[src/rtl/oqpsk_axis_ingress_pkg.sv]
// Shared types for the O-QPSK transmit path.
package oqpsk_axis_ingress_pkg;

  // Ingress sequencing in front of the I/Q symbol FSMs.
  typedef enum logic [1:0] {
    IDLE       = 2'd0,
    PRIME      = 2'd1,
    RUN        = 2'd2,
    DRAIN_WAIT = 2'd3
  } ingress_state_t;

  // Symbol FSM sequencing as seen by the modulator core.
  typedef enum logic [1:0] {
    TX_IDLE        = 2'd0,
    TX_BUSY        = 2'd1,
    TX_OFFSET_TAIL = 2'd2
  } transmission_state_t;

endpackage

[src/rtl/axis_sync_fifo.sv]
// Small synchronous FIFO with a registered head word (zero when empty).
module axis_sync_fifo #(
  parameter int unsigned DATA_WIDTH = 17,
  parameter int unsigned DEPTH      = 2
) (
  input  logic                          clk,
  input  logic                          rst,
  input  logic                          push,
  input  logic                          pop,
  input  logic [DATA_WIDTH-1:0]         din,
  output logic [DATA_WIDTH-1:0]         dout,
  output logic                          full,
  output logic                          empty,
  output logic [$clog2(DEPTH):0]        count
);

  localparam int unsigned PTR_W = $clog2(DEPTH);
  localparam int unsigned CNT_W = PTR_W + 1;

  logic [DATA_WIDTH-1:0] r_mem [DEPTH];
  logic [PTR_W-1:0]      r_wr_ptr;
  logic [PTR_W-1:0]      r_rd_ptr;
  logic [CNT_W-1:0]      r_count;
  logic [DATA_WIDTH-1:0] r_dout;

  logic                  w_push;
  logic                  w_pop;
  logic [PTR_W-1:0]      w_rd_next;
  logic [CNT_W-1:0]      w_count_next;
  logic [DATA_WIDTH-1:0] w_dout_next;

  assign full   = (r_count == CNT_W'(DEPTH));
  assign empty  = (r_count == '0);
  assign count  = r_count;
  assign dout   = r_dout;
  assign w_push = push && !full;
  assign w_pop  = pop && !empty;

  // Head word as it will be after this edge; a push lands at the head when
  // the FIFO is empty or the only stored word is being popped.
  always_comb begin
    w_rd_next    = w_pop ? (r_rd_ptr + PTR_W'(1)) : r_rd_ptr;
    w_count_next = r_count + CNT_W'(w_push) - CNT_W'(w_pop);
    w_dout_next  = '0;
    if (w_count_next != '0) begin
      if (w_push && ((r_count == '0) || ((r_count == CNT_W'(1)) && w_pop))) begin
        w_dout_next = din;
      end else begin
        w_dout_next = r_mem[w_rd_next];
      end
    end
  end

  // Storage array, written on accepted pushes.
  always_ff @(posedge clk) begin
    if (w_push) begin
      r_mem[r_wr_ptr] <= din;
    end
  end

  // Pointers, occupancy and registered head.
  always_ff @(posedge clk or posedge rst) begin
    if (rst) begin
      r_wr_ptr <= '0;
      r_rd_ptr <= '0;
      r_count  <= '0;
      r_dout   <= '0;
    end else begin
      if (w_push) begin
        r_wr_ptr <= r_wr_ptr + PTR_W'(1);
      end
      r_rd_ptr <= w_rd_next;
      r_count  <= w_count_next;
      r_dout   <= w_dout_next;
    end
  end

endmodule

[src/rtl/oqpsk_axis_ingress.sv]
// AXI4-Stream ingress: buffers words for the I/Q symbol FSMs and sequences them.
module oqpsk_axis_ingress
  import oqpsk_axis_ingress_pkg::*;
#(
  parameter int unsigned C_S00_AXIS_TDATA_WIDTH = 16,
  parameter int unsigned BURST_SIZE             = 2
) (
  input  logic                              aclk,
  input  logic                              areset,
  input  logic [C_S00_AXIS_TDATA_WIDTH-1:0] s00_axis_tdata,
  input  logic                              s00_axis_tvalid,
  input  logic                              s00_axis_tlast,
  output logic                              s00_axis_tready,
  input  logic                              last_sample_of_packet,
  input  logic                              end_of_transmission,
  output logic                              start_fsms,
  output logic                              last_packet,
  output logic [C_S00_AXIS_TDATA_WIDTH-1:0] packet_data,
  output logic                              underrun
);

  localparam int unsigned DATA_W = C_S00_AXIS_TDATA_WIDTH + 1;
  localparam int unsigned CNT_W  = $clog2(BURST_SIZE) + 1;

  ingress_state_t    r_state;
  ingress_state_t    w_state_next;
  logic              r_tready;
  logic              r_start_fsms;
  logic              r_underrun;
  logic              r_tlast_seen;
  logic              w_tready_next;
  logic              w_start_next;
  logic              w_underrun_next;
  logic              w_tlast_seen_next;
  logic              w_push;
  logic              w_pop;
  logic              w_full;
  logic              w_empty;
  logic [CNT_W-1:0]  w_count;
  logic [CNT_W-1:0]  w_count_next;
  logic [DATA_W-1:0] w_head;

  assign w_push       = s00_axis_tvalid && r_tready && !w_full;
  assign w_pop        = r_start_fsms && last_sample_of_packet && !w_empty;
  assign w_count_next = w_count + CNT_W'(w_push) - CNT_W'(w_pop);

  assign s00_axis_tready = r_tready;
  assign start_fsms      = r_start_fsms;
  assign underrun        = r_underrun;
  assign packet_data     = w_head[C_S00_AXIS_TDATA_WIDTH-1:0];
  assign last_packet     = w_head[DATA_W-1];

  axis_sync_fifo #(
    .DATA_WIDTH (DATA_W),
    .DEPTH      (BURST_SIZE)
  ) u_fifo (
    .clk   (aclk),
    .rst   (areset),
    .push  (w_push),
    .pop   (w_pop),
    .din   ({s00_axis_tlast, s00_axis_tdata}),
    .dout  (w_head),
    .full  (w_full),
    .empty (w_empty),
    .count (w_count)
  );

  // Next state plus next values of the registered handshake/enable outputs.
  always_comb begin
    w_state_next      = r_state;
    w_tlast_seen_next = r_tlast_seen;
    w_underrun_next   = r_underrun;
    if (w_push && s00_axis_tlast) begin
      w_tlast_seen_next = 1'b1;
    end
    case (r_state)
      IDLE: begin
        if (w_push) begin
          w_state_next = PRIME;
        end
      end
      PRIME: begin
        if ((w_count_next == CNT_W'(BURST_SIZE)) || w_tlast_seen_next) begin
          w_state_next = RUN;
        end
      end
      RUN: begin
        if (w_pop && w_head[DATA_W-1]) begin
          w_state_next = DRAIN_WAIT;
        end
        if (last_sample_of_packet && w_empty) begin
          w_underrun_next = 1'b1;
        end
      end
      DRAIN_WAIT: begin
        if (end_of_transmission) begin
          w_state_next      = IDLE;
          w_tlast_seen_next = 1'b0;
        end
      end
      default: w_state_next = IDLE;
    endcase
    w_tready_next = (w_count_next != CNT_W'(BURST_SIZE)) && !w_tlast_seen_next
                    && (w_state_next != DRAIN_WAIT);
    w_start_next  = ((w_state_next == RUN) && (w_count_next != '0))
                    || (w_state_next == DRAIN_WAIT);
  end

  // State and output registers.
  always_ff @(posedge aclk or posedge areset) begin
    if (areset) begin
      r_state      <= IDLE;
      r_tlast_seen <= 1'b0;
      r_underrun   <= 1'b0;
      r_tready     <= 1'b0;
      r_start_fsms <= 1'b0;
    end else begin
      r_state      <= w_state_next;
      r_tlast_seen <= w_tlast_seen_next;
      r_underrun   <= w_underrun_next;
      r_tready     <= w_tready_next;
      r_start_fsms <= w_start_next;
    end
  end

endmodule
[config.mk]
export PLATFORM = ihp-sg13g2
export DESIGN_NAME = oqpsk_axis_ingress
export DESIGN_NICKNAME = d
export VERILOG_FILES = /design/src/rtl/oqpsk_axis_ingress_pkg.sv /design/src/rtl/axis_sync_fifo.sv /design/src/rtl/oqpsk_axis_ingress.sv
export SDC_FILE = /design/constraint.sdc
export NUM_CORES = 1
export LEC_CHECK = 0
export ABC_AREA = 1
export BUFFER_PORTS_ARGS = -buffer_cell sg13g2_buf_2
export CAP_MARGIN = 20
export CELL_PAD_IN_SITES_DETAIL_PLACEMENT = 2
export CELL_PAD_IN_SITES_GLOBAL_PLACEMENT = 2
export CORE_ASPECT_RATIO = 1.4
export CORE_UTILIZATION = 41
export CTS_CLUSTER_SIZE = 5
export DETAILED_ROUTE_END_ITERATION = 10
export PLACE_DENSITY = 0.91
export SLEW_MARGIN = 15
export SYNTH_ARGS = -nofsm -noshare
export SYNTH_HDL_FRONTEND = slang
export SYNTH_SLANG_ARGS = --single-unit
export TNS_END_PERCENT = 30
[constraint.sdc]
create_clock -name aclk -period 2.5 [get_ports aclk]
set_input_delay 0.25 -clock aclk [delete_from_list [all_inputs] [get_ports aclk]]
set_output_delay 0.25 -clock aclk [all_outputs]
set_load 0.005 [all_outputs]
## Word-level counts from Yosys, hierarchy flattened

Memory sizes are Yosys's and may differ from the RTL's.
Index checks and enable logic that the tools add are counted.

- Output and inout port bits: 20
- RAM bits: 34
- Input bits: 22
- Memories kept: 1
- Register bits: 27

Memories:

| memory | depth | bits a word | read ports | clocked after Yosys merged registers in | write ports | line | text |
|---|---|---|---|---|---|---|---|
| u_fifo.r_mem | 2 | 17 | 1 | 0 | 1 | axis_sync_fifo.sv:20 | `logic [DATA_WIDTH-1:0] r_mem [DEPTH];` |

- Add/sub/neg operators: 6
- Reduce and logical (&&, ||, !) cells: 25
- Multiplexer cells: 13
- Eq/ne operators: 10

Operators with widths:

| kind | count |
|---|---|
| $mux W17 | 2 |
| $logic_and A1 B1 Y1 | 14 |
| $eq A2 B2 Y1 const B | 6 |
| $mux W2 | 4 |
| $pmux W2 S4 | 1 |
| $mux W1 | 6 |
| $add A2 B1 Y2 | 2 |
| $eq A2 B1 Y1 const B | 2 |
| $logic_not A2 Y1 | 2 |
| $ne A2 B2 Y1 const B | 2 |
| $reduce_bool A2 Y1 | 2 |
| $sub A2 B1 Y2 | 2 |
| $logic_not A1 Y1 | 3 |
| $logic_or A1 B1 Y1 | 3 |
| $add A1 B1 Y1 const B | 2 |
| $reduce_and A2 Y1 | 1 |

## Longest topological paths before layout

Gate-level depths: netlist (run 1).

- Word-level depth: 12
- Mapped depth: 12
- Mapped depth without buffers: 12

## Hierarchy

A second synthesis (run 1) with hierarchy kept.

- Cell total of the unflattened synthesis: 366
- Area total of the unflattened synthesis: 5524.8 sq um

By module, submodules not included:

| module | instances | area an instance (sq um) | cells each | seq. area each (sq um) |
|---|---|---|---|---|
| axis_sync_fifo | 1 | 4744.7 | 305 | 2694.4 |
| oqpsk_axis_ingress | 1 | 780.2 | 61 | 293.9 |

## Worst setup path after synthesis (run 1)

OpenSTA, ideal clock, no wires.

- Path kind: input to register
- Start point: input last_sample_of_packet
- End point: register u_fifo.r_dout[13] (netlist: u_fifo.dout[13])
- Required time: 2.377 ns
- Library setup time: 0.123 ns
- Arrival time: 1.043 ns
- Cell stages on the path: 7
- Setup slack: 1.334 ns
- Buffers on the path: 1
- Path through: nand2_2 nor2_2 xor2_1 buf_8 nor2b_2 a221oi_1 nor3_2

- Word-level cells in the longest chain between the ends: 8

RTL lines:

| element | line | text |
|---|---|---|
| start: declaration | oqpsk_axis_ingress.sv:14 | `input logic last_sample_of_packet,` |
| $logic_and A1 B1 Y1 (*) (2 in a row) | oqpsk_axis_ingress.sv:44 | `assign w_pop = r_start_fsms && last_sample_of_packet && !w_empty;` |
| $logic_and A1 B1 Y1 (*) | axis_sync_fifo.sv:37 | `assign w_pop = pop && !empty;` |
| branches (longest 4 deep; another with $mem_v2 Z2 W17) | n/a |  |
| $mux W17 (*) | axis_sync_fifo.sv:45 | `if (w_count_next != '0) begin` |
| via u_fifo.w_dout_next[13] | axis_sync_fifo.sv:30 | `logic [DATA_WIDTH-1:0] w_dout_next;` |
| end signal: assignment | axis_sync_fifo.sv:74 | `r_dout <= w_dout_next;` |
| end: declaration | axis_sync_fifo.sv:24 | `logic [DATA_WIDTH-1:0] r_dout;` |

Mark *: on every way through the listed nets, which the timed path passes.
A chain may end at the register's enable or synchronous reset.

## Final worst setup path (run 1)

- Start point: register r_tready (netlist: s00_axis_tready)
- End point: memory u_fifo.r_mem[1][3]

- Word-level cells in the longest chain between the ends: 5

RTL lines:

| element | line | text |
|---|---|---|
| start: declaration | oqpsk_axis_ingress.sv:27 | `logic r_tready;` |
| start signal: assignment | oqpsk_axis_ingress.sv:121 | `r_tready <= w_tready_next;` |
| $logic_and A1 B1 Y1 (2 in a row) | oqpsk_axis_ingress.sv:43 | `assign w_push = s00_axis_tvalid && r_tready && !w_full;` |
| $logic_and A1 B1 Y1 | axis_sync_fifo.sv:36 | `assign w_push = push && !full;` |
| $mux W1 | axis_sync_fifo.sv:56 | `if (w_push) begin` |
| $mux W1 (not written as such) | axis_sync_fifo.sv:57 | `r_mem[r_wr_ptr] <= din;` |
| end: declaration | axis_sync_fifo.sv:20 |  |

No other way between the ends.

==> impl_metrics.sql, run 1 <==
INSERT INTO impl_metrics (metric_group, metric, value, unit) VALUES
('logic_synthesis', 'synth.area.top_cells', 'dfrbpq_1, nand2_1, o21ai_1, a221oi_1, nor2_1', ''),
('grt', 'first_pass_grt_wire_length', '17.4', 'mm'),
('clock_network', 'inserted_clock_buffers', '17', ''),
('placement', 'placedCellCount', '374', ''),
('sta', 'hold_viol', '0', ''),
('setup_path', 'crit_path_top_delay_cell', 'dfrbpq_1', ''),
('logic_synthesis', 'synth.largest_area_cell', 'dfrbpq_1', ''),
('power_and_ir_drop', 'leakagePower', '390', 'nW'),
('run', 'max_cap_violations', '0', ''),
('clock_network', 'cts_setup_buffers', '0', ''),
('finish', 'finalNonFillerCells', '394', ''),
('drt', 'post_drt_wl_per_cell', '27.9', 'um'),
('clock_network', 'clk-insertion-delay-late', '330', 'ps'),
('placement', 'gp_routability_congestion', '0.469', ''),
('setup_path', 'path_class', 'reg2reg', ''),
('placement', 'dp_hpwl', '7.89', 'mm'),
('sta', 'timing.final.crit_period', '1600', 'ps'),
('clock_network', 'cts.repair.resized', '0', ''),
('grt', 'track_usage', '7.57', '%'),
('sta', 'tightestPinTransition', '308', 'ps'),
('power_and_ir_drop', 'p_total', '3.74', 'mW'),
('finish', 'area.growth.synth_to_final', '20.5', '%'),
('floorplanning', 'initial_utilization', '42.0', '%'),
('clock_network', 'worst_setup_hold_path_clk_slew', '30', 'ps'),
('clock_network', 'cts_num_sinks', '61', ''),
('clock_network', 'max_root_sink_buffers', '2', ''),
('sta', 'drv_fanout', '1', ''),
('floorplanning', 'fp.dieArea', '0.0213', 'mm^2'),
('drt', 'routed_via_density', '5.66', ''),
('logic_synthesis', 'synth_common_cells', 'dfrbpq_1, nand2_1, o21ai_1, inv_1, nor2_1', ''),
('floorplanning', 'die_y', '166', 'um'),
('logic_synthesis', 'synthesis.area', '0.00503', 'mm^2'),
('logic_synthesis', 'netlist_instances', '289', ''),
('outcome', 'outcome', 'complete, but fails checks', ''),
('sta', 'fin_worst_skew', '3.82', 'ps'),
('grt', 'grt_pass1_vias', '2448', ''),
('drt', 'num_vias', '2231', ''),
('power_and_ir_drop', 'irDropWorstVdd', '9900', 'uV'),
('sta', 'timing_max_transition_violations_final', '0', ''),
('drt', 'antenna_viol_nets_final', '0', ''),
('floorplanning', 'core', '0.0120', 'mm^2'),
('setup_path', 'crit_path_start_kind', 'flop', ''),
('setup_path', 'crit_arrival', '1790', 'ps'),
('setup_path', 'critPathRequiredTime', '2690', 'ps'),
('floorplanning', 'tap_cells', '0', ''),
('clock_network', 'tritoncts', 'built', ''),
('finish', 'design.final.nets', '415', ''),
('logic_synthesis', 'yosysWarningCount', '1', ''),
('finish', 'drive_above_1_share', '18.8', '%'),
('sta', 'fin_setup_tns', '0', 'ps'),
('grt', 'grt_antenna_before_repair', '0', ''),
('grt', 'grt_overflow_total', '0', ''),
('logic_synthesis', 'yosys.cell_count.top_type', 'dfrbpq_1', ''),
('min_path', 'hold_path_class', 'in2reg', ''),
('finish', 'n_antenna_cell', '0', ''),
('drt', 'dr.pass1.iters', '4', ''),
('setup_path', 'worstPathMaxFanout', '8', ''),
('setup_path', 'series_of_cell_instances_along_the_critical_path', 'nand2_1 > inv_1 > nand2_1 > inv_1 > nand2_1 > buf_1 > buf_1 > buf_1 > o21ai_1', ''),
('logic_synthesis', 'synth_seq_area_share', '59.5', '%'),
('logic_synthesis', 'syn_avg_cell_area', '17.4', 'um^2'),
('sta', 'max_freq', '623', 'MHz'),
('outcome', 'violations', 'max-fanout violations', ''),
('drt', 'remaining_drc_errors', '0', ''),
('setup_path', 'r2r_setup_slack', '900', 'ps'),
('logic_synthesis', 'synthesized_flop_and_latch_total', '61', ''),
('logic_synthesis', 'post_synth_num_cell_types', '24', ''),
('drt', 'wl', '11.0', 'mm'),
('grt', 'largest_net_degree_at_the_start_of_global_routing', '17', ''),
('floorplanning', 'io_pins', '42', ''),
('clock_network', 'htree_num_levels', '4', ''),
('setup_path', 'critPathCaptureType', 'flop', '');
[flip-flops by register name, summed over array words and instances (netlist names)]
register,count
u_fifo.count,2
underrun,1
r_tlast_seen,1
u_fifo.r_mem,34
u_fifo.dout,17
s00_axis_tready,1
u_fifo.r_wr_ptr,1
start_fsms,1
u_fifo.r_rd_ptr,1
r_state,2
[layout make-up]
class	instances	area (um^2)
Timing Repair Buffer	66	553
Multi-Input combinational cell	181	1680
Tie cell	34	247
Fill cell	776	5910
Clock inverter	3	16.3
Inverter	32	176
Sequential cell	61	2990
Clock buffer	17	392
[report_power, final]
part           switching, mW  internal, mW
registers              0.129          1.90
logic                  0.566         0.381
clock network          0.280         0.485
total                  0.975          2.76
[layout by cell type, fill, tap and decap left out, types with 4 or more instances in the layout]
master,count
nor2b_1,15
nor3_1,12
a21oi_1,4
nor2b_2,5
tiehi,34
buf_8,16
buf_1,25
inv_1,34
nor3_2,5
o21ai_1,37
nand2_1,50
a221oi_1,16
dfrbpq_1,61
nor2_1,24
buf_2,41
[final timing paths]
path,start,end,cells past startpoint
worst max-delay path,s00_axis_tready,u_fifo.r_mem[1][3],9
worst min-delay path,s00_axis_tdata[14],u_fifo.dout[14],3
worst max register to register,s00_axis_tready,u_fifo.r_mem[1][3],9
worst min register to register,underrun,underrun,1
max in group asynchronous,areset,u_fifo.dout[1],4
min in group asynchronous,areset,u_fifo.dout[12],2
[through the flow]
step	setup WS [ps]	hold slack, ps	cell area (um^2)	util, %
after global routing	677	89.4	6060	50.6
final	895	116	6060	50.6
after floorplan	1330	266	5270	-
after CTS	873	105	6060	50.6
after detailed placement	869	280	5650	47.2
after global placement	965	276	5650	47.2
[layer usage]
layer / GRT usage, % / up-vias / routed length [um]
Metal5: 0 / - / 4
Metal4: 0 / 2 / 225
Metal3: 9.72 / 32 / 3970
Metal2: 21.7 / 1014 / 6770
Metal1: - / 1183 / -
[critical path: cells and delay by family (launching register included)]
family,cells,cell delay (ps)
compound gates,1,150
flops,1,180
buf+inv,5,730
simple gates,3,390
[logic make-up (layout without fill, tap and decap cells)]
family,after synthesis,after routing,synth area share (%)
xor+xnor,2,2,0.578
simple gates,122,122,20.9
buf+inv,46,118,6.90
compound gates,57,57,12.0
flops,61,61,59.5
other cells,1,34,0.144
No activity file was read; power rests on OpenSTA's default activity.
==> inputs of run 2 (changes only) <==
--- a/config.mk
+++ b/config.mk
@@ -11,10 +11,10 @@
 export CELL_PAD_IN_SITES_DETAIL_PLACEMENT = 2
 export CELL_PAD_IN_SITES_GLOBAL_PLACEMENT = 2
 export CORE_ASPECT_RATIO = 1.4
-export CORE_UTILIZATION = 41
+export CORE_UTILIZATION = 38
 export CTS_CLUSTER_SIZE = 5
 export DETAILED_ROUTE_END_ITERATION = 10
-export PLACE_DENSITY = 0.91
+export PLACE_DENSITY = 0.86
 export SLEW_MARGIN = 15
 export SYNTH_ARGS = -nofsm -noshare
 export SYNTH_HDL_FRONTEND = slang
==> constraint.sdc (replaced) <==
create_clock -name aclk -period 1.55 [get_ports aclk]
set_input_delay 0.155 -clock aclk [delete_from_list [all_inputs] [get_ports aclk]]
set_output_delay 0.155 -clock aclk [all_outputs]
set_load 0.005 [all_outputs]
==> run 2 against run 1 <==
The flow still finishes with violations (max-fanout violations). Non-clock buffer count increased by 1. Critical path depth is 1 higher. Wire length is 4.5% lower. Utilization shrank 2.9 points. Cell count up 0.25%. Clock skew grew 1.2 ps. Global-route usage decreased by 0.58 points. Combinational power increased by 62%. Clock power grew 59%. Worst setup slack got worse by 660 ps. Critical endpoint is now u_fifo.dout[10].
==> impl_metrics.sql, run 2 (same netlist as run 1, synthesis figures left out) <==
INSERT INTO impl_metrics (metric_group, metric, value, unit) VALUES
('outcome', 'outcome', 'complete, but fails checks', ''),
('outcome', 'violations', 'max-fanout violations', ''),
('min_path', 'hold_path_class', 'in2reg', ''),
('placement', 'gp_routability_congestion', '0.461', ''),
('sta', 'fin_setup_tns', '0', 'ps'),
('finish', 'regMostFlops', 'u_fifo.r_mem', ''),
('finish', 'largest_register_ffs', '34', ''),
('clock_network', 'cts_setup_buffers', '0', ''),
('finish', 'finalNonFillerCells', '395', ''),
('grt', 'track_usage', '6.99', '%'),
('placement', 'pre_cts_slack', '236', 'ps'),
('drt', 'antenna_viol_nets_final', '0', ''),
('clock_network', 'htree_num_levels', '4', ''),
('power_and_ir_drop', 'irDropWorstVdd', '8140', 'uV'),
('floorplanning', 'tap_cells', '0', ''),
('sta', 'setup_repair_after_global_routing_missed_its_margin', 'no', ''),
('sta', 'drv_fanout', '1', ''),
('run', 'max_cap_violations', '0', ''),
('clock_network', 'max_root_sink_buffers', '2', ''),
('floorplanning', 'count_of_standard_cell_rows', '35', ''),
('drt', 'dr.pass1.iters', '4', ''),
('sta', 'layout_setup_ws', '238', 'ps'),
('drt', 'wl', '10.5', 'mm'),
('sta', 'setup_violations', '0', ''),
('grt', 'largest_net_degree_at_the_start_of_global_routing', '17', ''),
('setup_path', 'crit_arrival', '1520', 'ps'),
('placement', 'place.port_buffers', '41', ''),
('power_and_ir_drop', 'power.density', '989', 'mW/mm^2'),
('placement', 'dp_hpwl', '7.94', 'mm'),
('sta', 'max_freq', '762', 'MHz'),
('setup_path', 'worstPathMaxFanout', '6', ''),
('placement', 'placedCellCount', '375', ''),
('clock_network', 'tritoncts', 'built', ''),
('floorplanning', 'initial_utilization', '39.4', '%'),
('floorplanning', 'core', '0.0128', 'mm^2'),
('grt', 'grt_overflow_total', '0', ''),
('drt', 'num_vias', '2185', ''),
('drt', 'post_drt_wl_per_cell', '26.5', 'um'),
('floorplanning', 'fp.dieW', '132', 'um'),
('grt', 'first_pass_grt_wire_length', '16.8', 'mm'),
('finish', 'design.final.nets', '416', ''),
('sta', 'fin_worst_skew', '5.05', 'ps'),
('drt', 'routed_via_density', '5.53', ''),
('clock_network', 'cts_hold_repair.buffers', '0', ''),
('sta', 'timing.final.crit_period', '1310', 'ps'),
('floorplanning', 'io_pins', '42', ''),
('setup_path', 'crit_path_start_kind', 'flop', ''),
('sta', 'timing_max_transition_violations_final', '0', ''),
('drt', 'remaining_drc_errors', '0', ''),
('floorplanning', 'fp.dieArea', '0.0226', 'mm^2'),
('clock_network', 'clk-insertion-delay-late', '330', 'ps'),
('finish', 'n_antenna_cell', '0', ''),
('power_and_ir_drop', 'leakagePower', '439', 'nW'),
('finish', 'area.growth.synth_to_final', '21.1', '%'),
('setup_path', 'path_class', 'reg2reg', ''),
('finish', 'final_area', '0.00609', 'mm^2'),
('placement', 'area_after_dpl', '0.00568', 'mm^2'),
('finish', 'leading_cell_type_in_the_layout_fill_and_taps_excluded', 'dfrbpq_1', ''),
('finish', 'drive_above_1_share', '20.5', '%'),
('sta', 'tightestPinTransition', '241', 'ps'),
('clock_network', 'cts-root-buf', 'buf_4', ''),
('clock_network', 'cts_num_sinks', '61', ''),
('drt', 'drt_first_iter_violations', '119', ''),
('finish', 'most-common-layout-cells', 'dfrbpq_1, nand2_1, buf_2, o21ai_1', ''),
('finish', 'final.fill_count', '834', ''),
('sta', 'hold_viol', '0', ''),
('setup_path', 'critPathCaptureType', 'flop', ''),
('setup_path', 'critPathRequiredTime', '1750', 'ps'),
('sta', 'max_slew_margin_vs_limit', '90.4', '%'),
('clock_network', 'cts.repair.resized', '0', ''),
('sta', 'fraction_of_the_cycle_the_final_worst_path_needs', '84.6', '%'),
('clock_network', 'inserted_clock_buffers', '17', ''),
('floorplanning', 'die_y', '171', 'um'),
('sta', 'fin_worst_hold_slack', '22.9', 'ps'),
('clock_network', 'worst_setup_hold_path_clk_slew', '30', 'ps'),
('grt', 'grt_antenna_before_repair', '0', ''),
('grt', 'grt_pass1_vias', '2429', '');
[run 2: metal layers]
layer	wire, um	vias up	track usage [%]	part of all wire [%]
Metal5	0	-	0	0
Metal4	247	0	0	2.4
Metal3	3530	40	8.75	34
Metal2	6700	968	20.9	64
Metal1	-	1177	-	-
[run 2: cell type report]
cell class              instances  area (um^2)  area share, %
clock inverters                 3         16.3          0.268
inverters                      32          176           2.89
multi-input cells             181         1680           27.7
clock buffers                  17          392           6.44
repair buffers                 67          584           9.60
tie cells                      34          247           4.05
flip-flops and latches         61         2990           49.1
[run 2: path summary, 6_finish.rpt]
check                      depth (start not counted)  slack, ps               start               to
setup reg to reg                                  10        240     u_fifo.count[0]  u_fifo.dout[10]
hold / removal                                     3         20  s00_axis_tdata[12]  u_fifo.dout[12]
max in group asynchronous                          4        990              areset  u_fifo.dout[13]
hold reg to reg                                    1        290            underrun         underrun
setup / recovery                                  10        240     u_fifo.count[0]  u_fifo.dout[10]
min in group asynchronous                          2        150              areset       r_state[0]
[run 2: power by group]
part	total [mW]	internal, mW	switching (mW)
clock	1.22	0.782	0.442
sequential	3.27	3.06	0.209
combinational	1.53	0.640	0.887
[run 2: worst max-delay path: stages, from the launching register on]
cell      delay (ps)
dfrbpq_1         200
inv_1             50
a21oi_1          130
nand2_1          110
nand2_1           60
nand2_1           90
inv_1             50
nand2_1          100
inv_2            110
buf_1            190
nor3_1            90
[run 2: metrics by stage]
stage                     utilization (%)  total power [mW]
final                                47.7              6.02
after global routing                 47.7              6.38
after CTS                            47.7              6.08
after detailed placement             44.5              4.81
after global placement               44.5              4.72
after floorplan                         -              4.33
==> inputs of run 3 (changes only) <==
--- a/config.mk
+++ b/config.mk
@@ -11,10 +11,10 @@
 export CELL_PAD_IN_SITES_DETAIL_PLACEMENT = 2
 export CELL_PAD_IN_SITES_GLOBAL_PLACEMENT = 2
 export CORE_ASPECT_RATIO = 1.4
-export CORE_UTILIZATION = 38
+export CORE_UTILIZATION = 34
 export CTS_CLUSTER_SIZE = 5
 export DETAILED_ROUTE_END_ITERATION = 10
-export PLACE_DENSITY = 0.86
+export PLACE_DENSITY = 0.81
 export SLEW_MARGIN = 15
 export SYNTH_ARGS = -nofsm -noshare
 export SYNTH_HDL_FRONTEND = slang
==> constraint.sdc (replaced) <==
create_clock -name aclk -period 1.1 [get_ports aclk]
set_input_delay 0.11 -clock aclk [delete_from_list [all_inputs] [get_ports aclk]]
set_output_delay 0.11 -clock aclk [all_outputs]
set_load 0.005 [all_outputs]
==> run 3 against run 2 <==
The flow finishes with violations (max-fanout violations, negative setup slack). Clock skew increased by 7.0 ps. Sequential share of layout area is 7.1 points lower. Power is 81% higher. Sequential cell count is the same. Largest cell class unchanged.
==> impl_metrics.sql, run 3 (same netlist as run 1, synthesis figures left out) <==
INSERT INTO impl_metrics (metric_group, metric, value, unit) VALUES
('floorplanning', 'tap_cells', '0', ''),
('finish', 'largest_register_ffs', '34', ''),
('drt', 'drt_first_iter_violations', '115', ''),
('finish', 'area.growth.synth_to_final', '41.9', '%'),
('finish', 'final.fill_count', '896', ''),
('grt', 'first_pass_grt_wire_length', '18.8', 'mm'),
('setup_path', 'critPathRequiredTime', '1280', 'ps'),
('setup_path', 'critical_path_buf_inv_count', '4', ''),
('grt', 'grtUsagemetal4', '0', '%'),
('clock_network', 'clk-insertion-delay-late', '300', 'ps'),
('power_and_ir_drop', 'p_total', '10.9', 'mW'),
('power_and_ir_drop', 'switching_part_of_the_total', '25.1', '%'),
('power_and_ir_drop', 'cell_internal_pwr', '8.18', 'mW'),
('placement', 'gp_routability_congestion', '0.484', ''),
('finish', 'final_util', '49.9', '%'),
('drt', 'routed_via_density', '5.58', ''),
('sta', 'fraction_of_the_cycle_the_final_worst_path_needs', '104', '%'),
('placement', 'pre_cts_slack', '-66.7', 'ps'),
('placement', 'place.port_buffers', '41', ''),
('sta', 'fin_worst_skew', '12.1', 'ps'),
('setup_path', 'rr_worst_depth', '10', ''),
('floorplanning', 'io_pins', '42', ''),
('grt', 'globalRoute.busiestLayer', 'Metal2', ''),
('setup_path', 'worst_r2r_startpoint', 'start_fsms', ''),
('setup_path', 'critPathCaptureType', 'flop', ''),
('finish', 'multi_input_area', '0.00174', 'mm^2'),
('sta', 'drv_fanout', '1', ''),
('power_and_ir_drop', 'power.share.sequential', '42.6', '%'),
('sta', 'timing_max_transition_violations_final', '0', ''),
('floorplanning', 'core', '0.0143', 'mm^2'),
('sta', 'max_slew_margin_vs_limit', '89.7', '%'),
('grt', 'largest_net_degree_at_the_start_of_global_routing', '17', ''),
('sta', 'max_freq', '874', 'MHz'),
('setup_path', 'critical_path_sink', 'u_fifo.dout[4]', ''),
('drt', 'antenna_viol_nets_final', '0', ''),
('clock_network', 'tritoncts', 'built', ''),
('drt', 'post_drt_wl_per_cell', '28.8', 'um'),
('drt', 'remaining_drc_errors', '0', ''),
('sta', 'setup_violations', '8', ''),
('floorplanning', 'fp.dieW', '138', 'um'),
('sta', 'hold_viol', '0', ''),
('setup_path', 'rr_endpoint', 'u_fifo.dout[4]', ''),
('setup_path', 'startpoint', 'start_fsms', ''),
('power_and_ir_drop', 'irDropWorstVdd', '16700', 'uV'),
('sta', 'setup_repair_after_global_routing_missed_its_margin', 'yes', ''),
('sta', 'tightestPinTransition', '257', 'ps'),
('min_path', 'hold_path_class', 'in2reg', ''),
('power_and_ir_drop', 'power.density', '1530', 'mW/mm^2'),
('setup_path', 'r2r_setup_slack', '-40', 'ps'),
('finish', 'regMostFlops', 'u_fifo.r_mem', ''),
('setup_path', 'total_stage_count_of_the_critical_path', '10', ''),
('clock_network', 'cts_num_sinks', '61', ''),
('grt', 'grt_antenna_before_repair', '0', ''),
('setup_path', 'crit_arrival', '1320', 'ps'),
('drt', 'wl', '12.7', 'mm'),
('finish', 'design.final.nets', '451', ''),
('finish', 'drive_above_1_share', '27.0', '%'),
('clock_network', 'max_root_sink_buffers', '2', ''),
('finish', 'most-common-layout-cells', 'dfrbpq_1, buf_2, buf_1, nand2_1, o21ai_1', ''),
('clock_network', 'inserted_clock_buffers', '17', ''),
('finish', 'regArea', '0.00299', 'mm^2'),
('power_and_ir_drop', 'net-switching-power', '2.74', 'mW'),
('setup_path', 'series_of_cell_instances_along_the_critical_path', 'nand2_2 > nor2_2 > xor2_1 > buf_2 > buf_8 > buf_16 > buf_1 > nor2b_1 > a221oi_1 > nor3_1', ''),
('outcome', 'violations', 'max-fanout violations, negative setup slack', ''),
('power_and_ir_drop', 'combinationalPowerShare', '28.4', '%'),
('sta', 'layout_setup_ws', '-43.8', 'ps'),
('grt', 'track_usage', '7.14', '%'),
('finish', 'n_antenna_cell', '0', ''),
('floorplanning', 'initial_utilization', '35.1', '%'),
('floorplanning', 'fp.dieArea', '0.0246', 'mm^2'),
('setup_path', 'cpLargestDelayFamily', 'buffers and inverters', ''),
('clock_network', 'htree_num_levels', '4', ''),
('clock_network', 'worst_setup_hold_path_clk_slew', '30', 'ps'),
('run', 'max_cap_violations', '0', ''),
('grt', 'grt_overflow_total', '0', ''),
('setup_path', 'crit_path_start_kind', 'flop', ''),
('sta', 'timing.final.crit_period', '1140', 'ps'),
('grt', 'use_metal2', '21.4', '%'),
('grt', 'globalRoutemetal3Util', '8.99', '%'),
('floorplanning', 'die_y', '179', 'um'),
('drt', 'num_vias', '2460', ''),
('power_and_ir_drop', 'leakagePower', '494', 'nW'),
('setup_path', 'cpPeakStageDelay', '190', 'ps'),
('setup_path', 'path_class', 'reg2reg', ''),
('floorplanning', 'count_of_standard_cell_rows', '37', ''),
('finish', 'leading_cell_type_in_the_layout_fill_and_taps_excluded', 'dfrbpq_1', ''),
('setup_path', 'crit_path_top_delay_cell', 'dfrbpq_2', ''),
('drt', 'dr.pass1.iters', '4', ''),
('setup_path', 'worstPathMaxFanout', '7', ''),
('placement', 'dp_hpwl', '8.08', 'mm'),
('clock_network', 'cts-root-buf', 'buf_8', ''),
('power_and_ir_drop', 'clock_power_share', '29.0', '%'),
('outcome', 'outcome', 'complete, but fails checks', ''),
('grt', 'grt_pass1_vias', '2640', '');
[run 3: per-layer routing]
metal	routed length, um	part of all wire, %
Metal2	8130	64
Metal3	4410	35
Metal4	152	1.2
Metal5	0	0
[run 3: worst min path at each step]
stage / startpoint / end / depth (start not counted)
after global routing: s00_axis_tdata[0] / u_fifo.r_mem[0][0] / 3
after floorplan: last_sample_of_packet / underrun / 2
after global placement: u_fifo.r_mem[0][5] / u_fifo.r_mem[0][5] / 2
final: s00_axis_tdata[9] / u_fifo.r_mem[1][9] / 3
after CTS: s00_axis_tdata[0] / u_fifo.r_mem[0][0] / 3
after detailed placement: underrun / underrun / 1
[run 3: cell type report]
type | count | area share [%]
sequential | 61 | 42.0
multi-input combinational | 181 | 24.4
timing repair buffer | 102 | 15.7
clock buffer | 28 | 11.6
tie | 34 | 3.46
inverter | 32 | 2.62
clock inverter | 3 | 0.229
[run 3: what timing repair did]
item                                    4_1_cts  5_1_grt
gates cloned                                  0        0
hold buffers                                  4        0
pin swaps                                     5        9
setup buffers                                 4       11
gates resized for setup                      14       18
endpoints found under the hold margin         8        0
endpoints found under the setup margin       49       47
[run 3: through the flow]
step | hold slack, ps | setup TNS, ps | cells | instance area (um^2)
finish | 18.8 | -155 | 441 | 7130
global route | 6.64 | -1440 | 441 | 7130
CTS | 1.23 | 0 | 430 | 6930
detailed placement | 281 | -925 | 391 | 5930
global placement | 277 | -3.95 | 391 | 5930
floorplan | 223 | -34.0 | 322 | 5270
[run 3: power groups by stage]
stage | Clock (mW) | Combinational [mW] | Sequential (mW)
CTS | 3.18 | 2.73 | 4.65
detailed placement | 0 | 2.51 | 4.64
global placement | 0 | 2.39 | 4.61
floorplan | 0 | 1.55 | 4.56
finish | 3.16 | 3.10 | 4.66
global route | 3.31 | 3.41 | 4.73
[run 3: worst register-to-register path, delay by kind of cell (launching register included)]
kind | cells | stage delay [ps]
buf+inv | 4 | 370
simple gates | 4 | 260
flops | 1 | 190
xor+xnor | 1 | 120
compound gates | 1 | 110
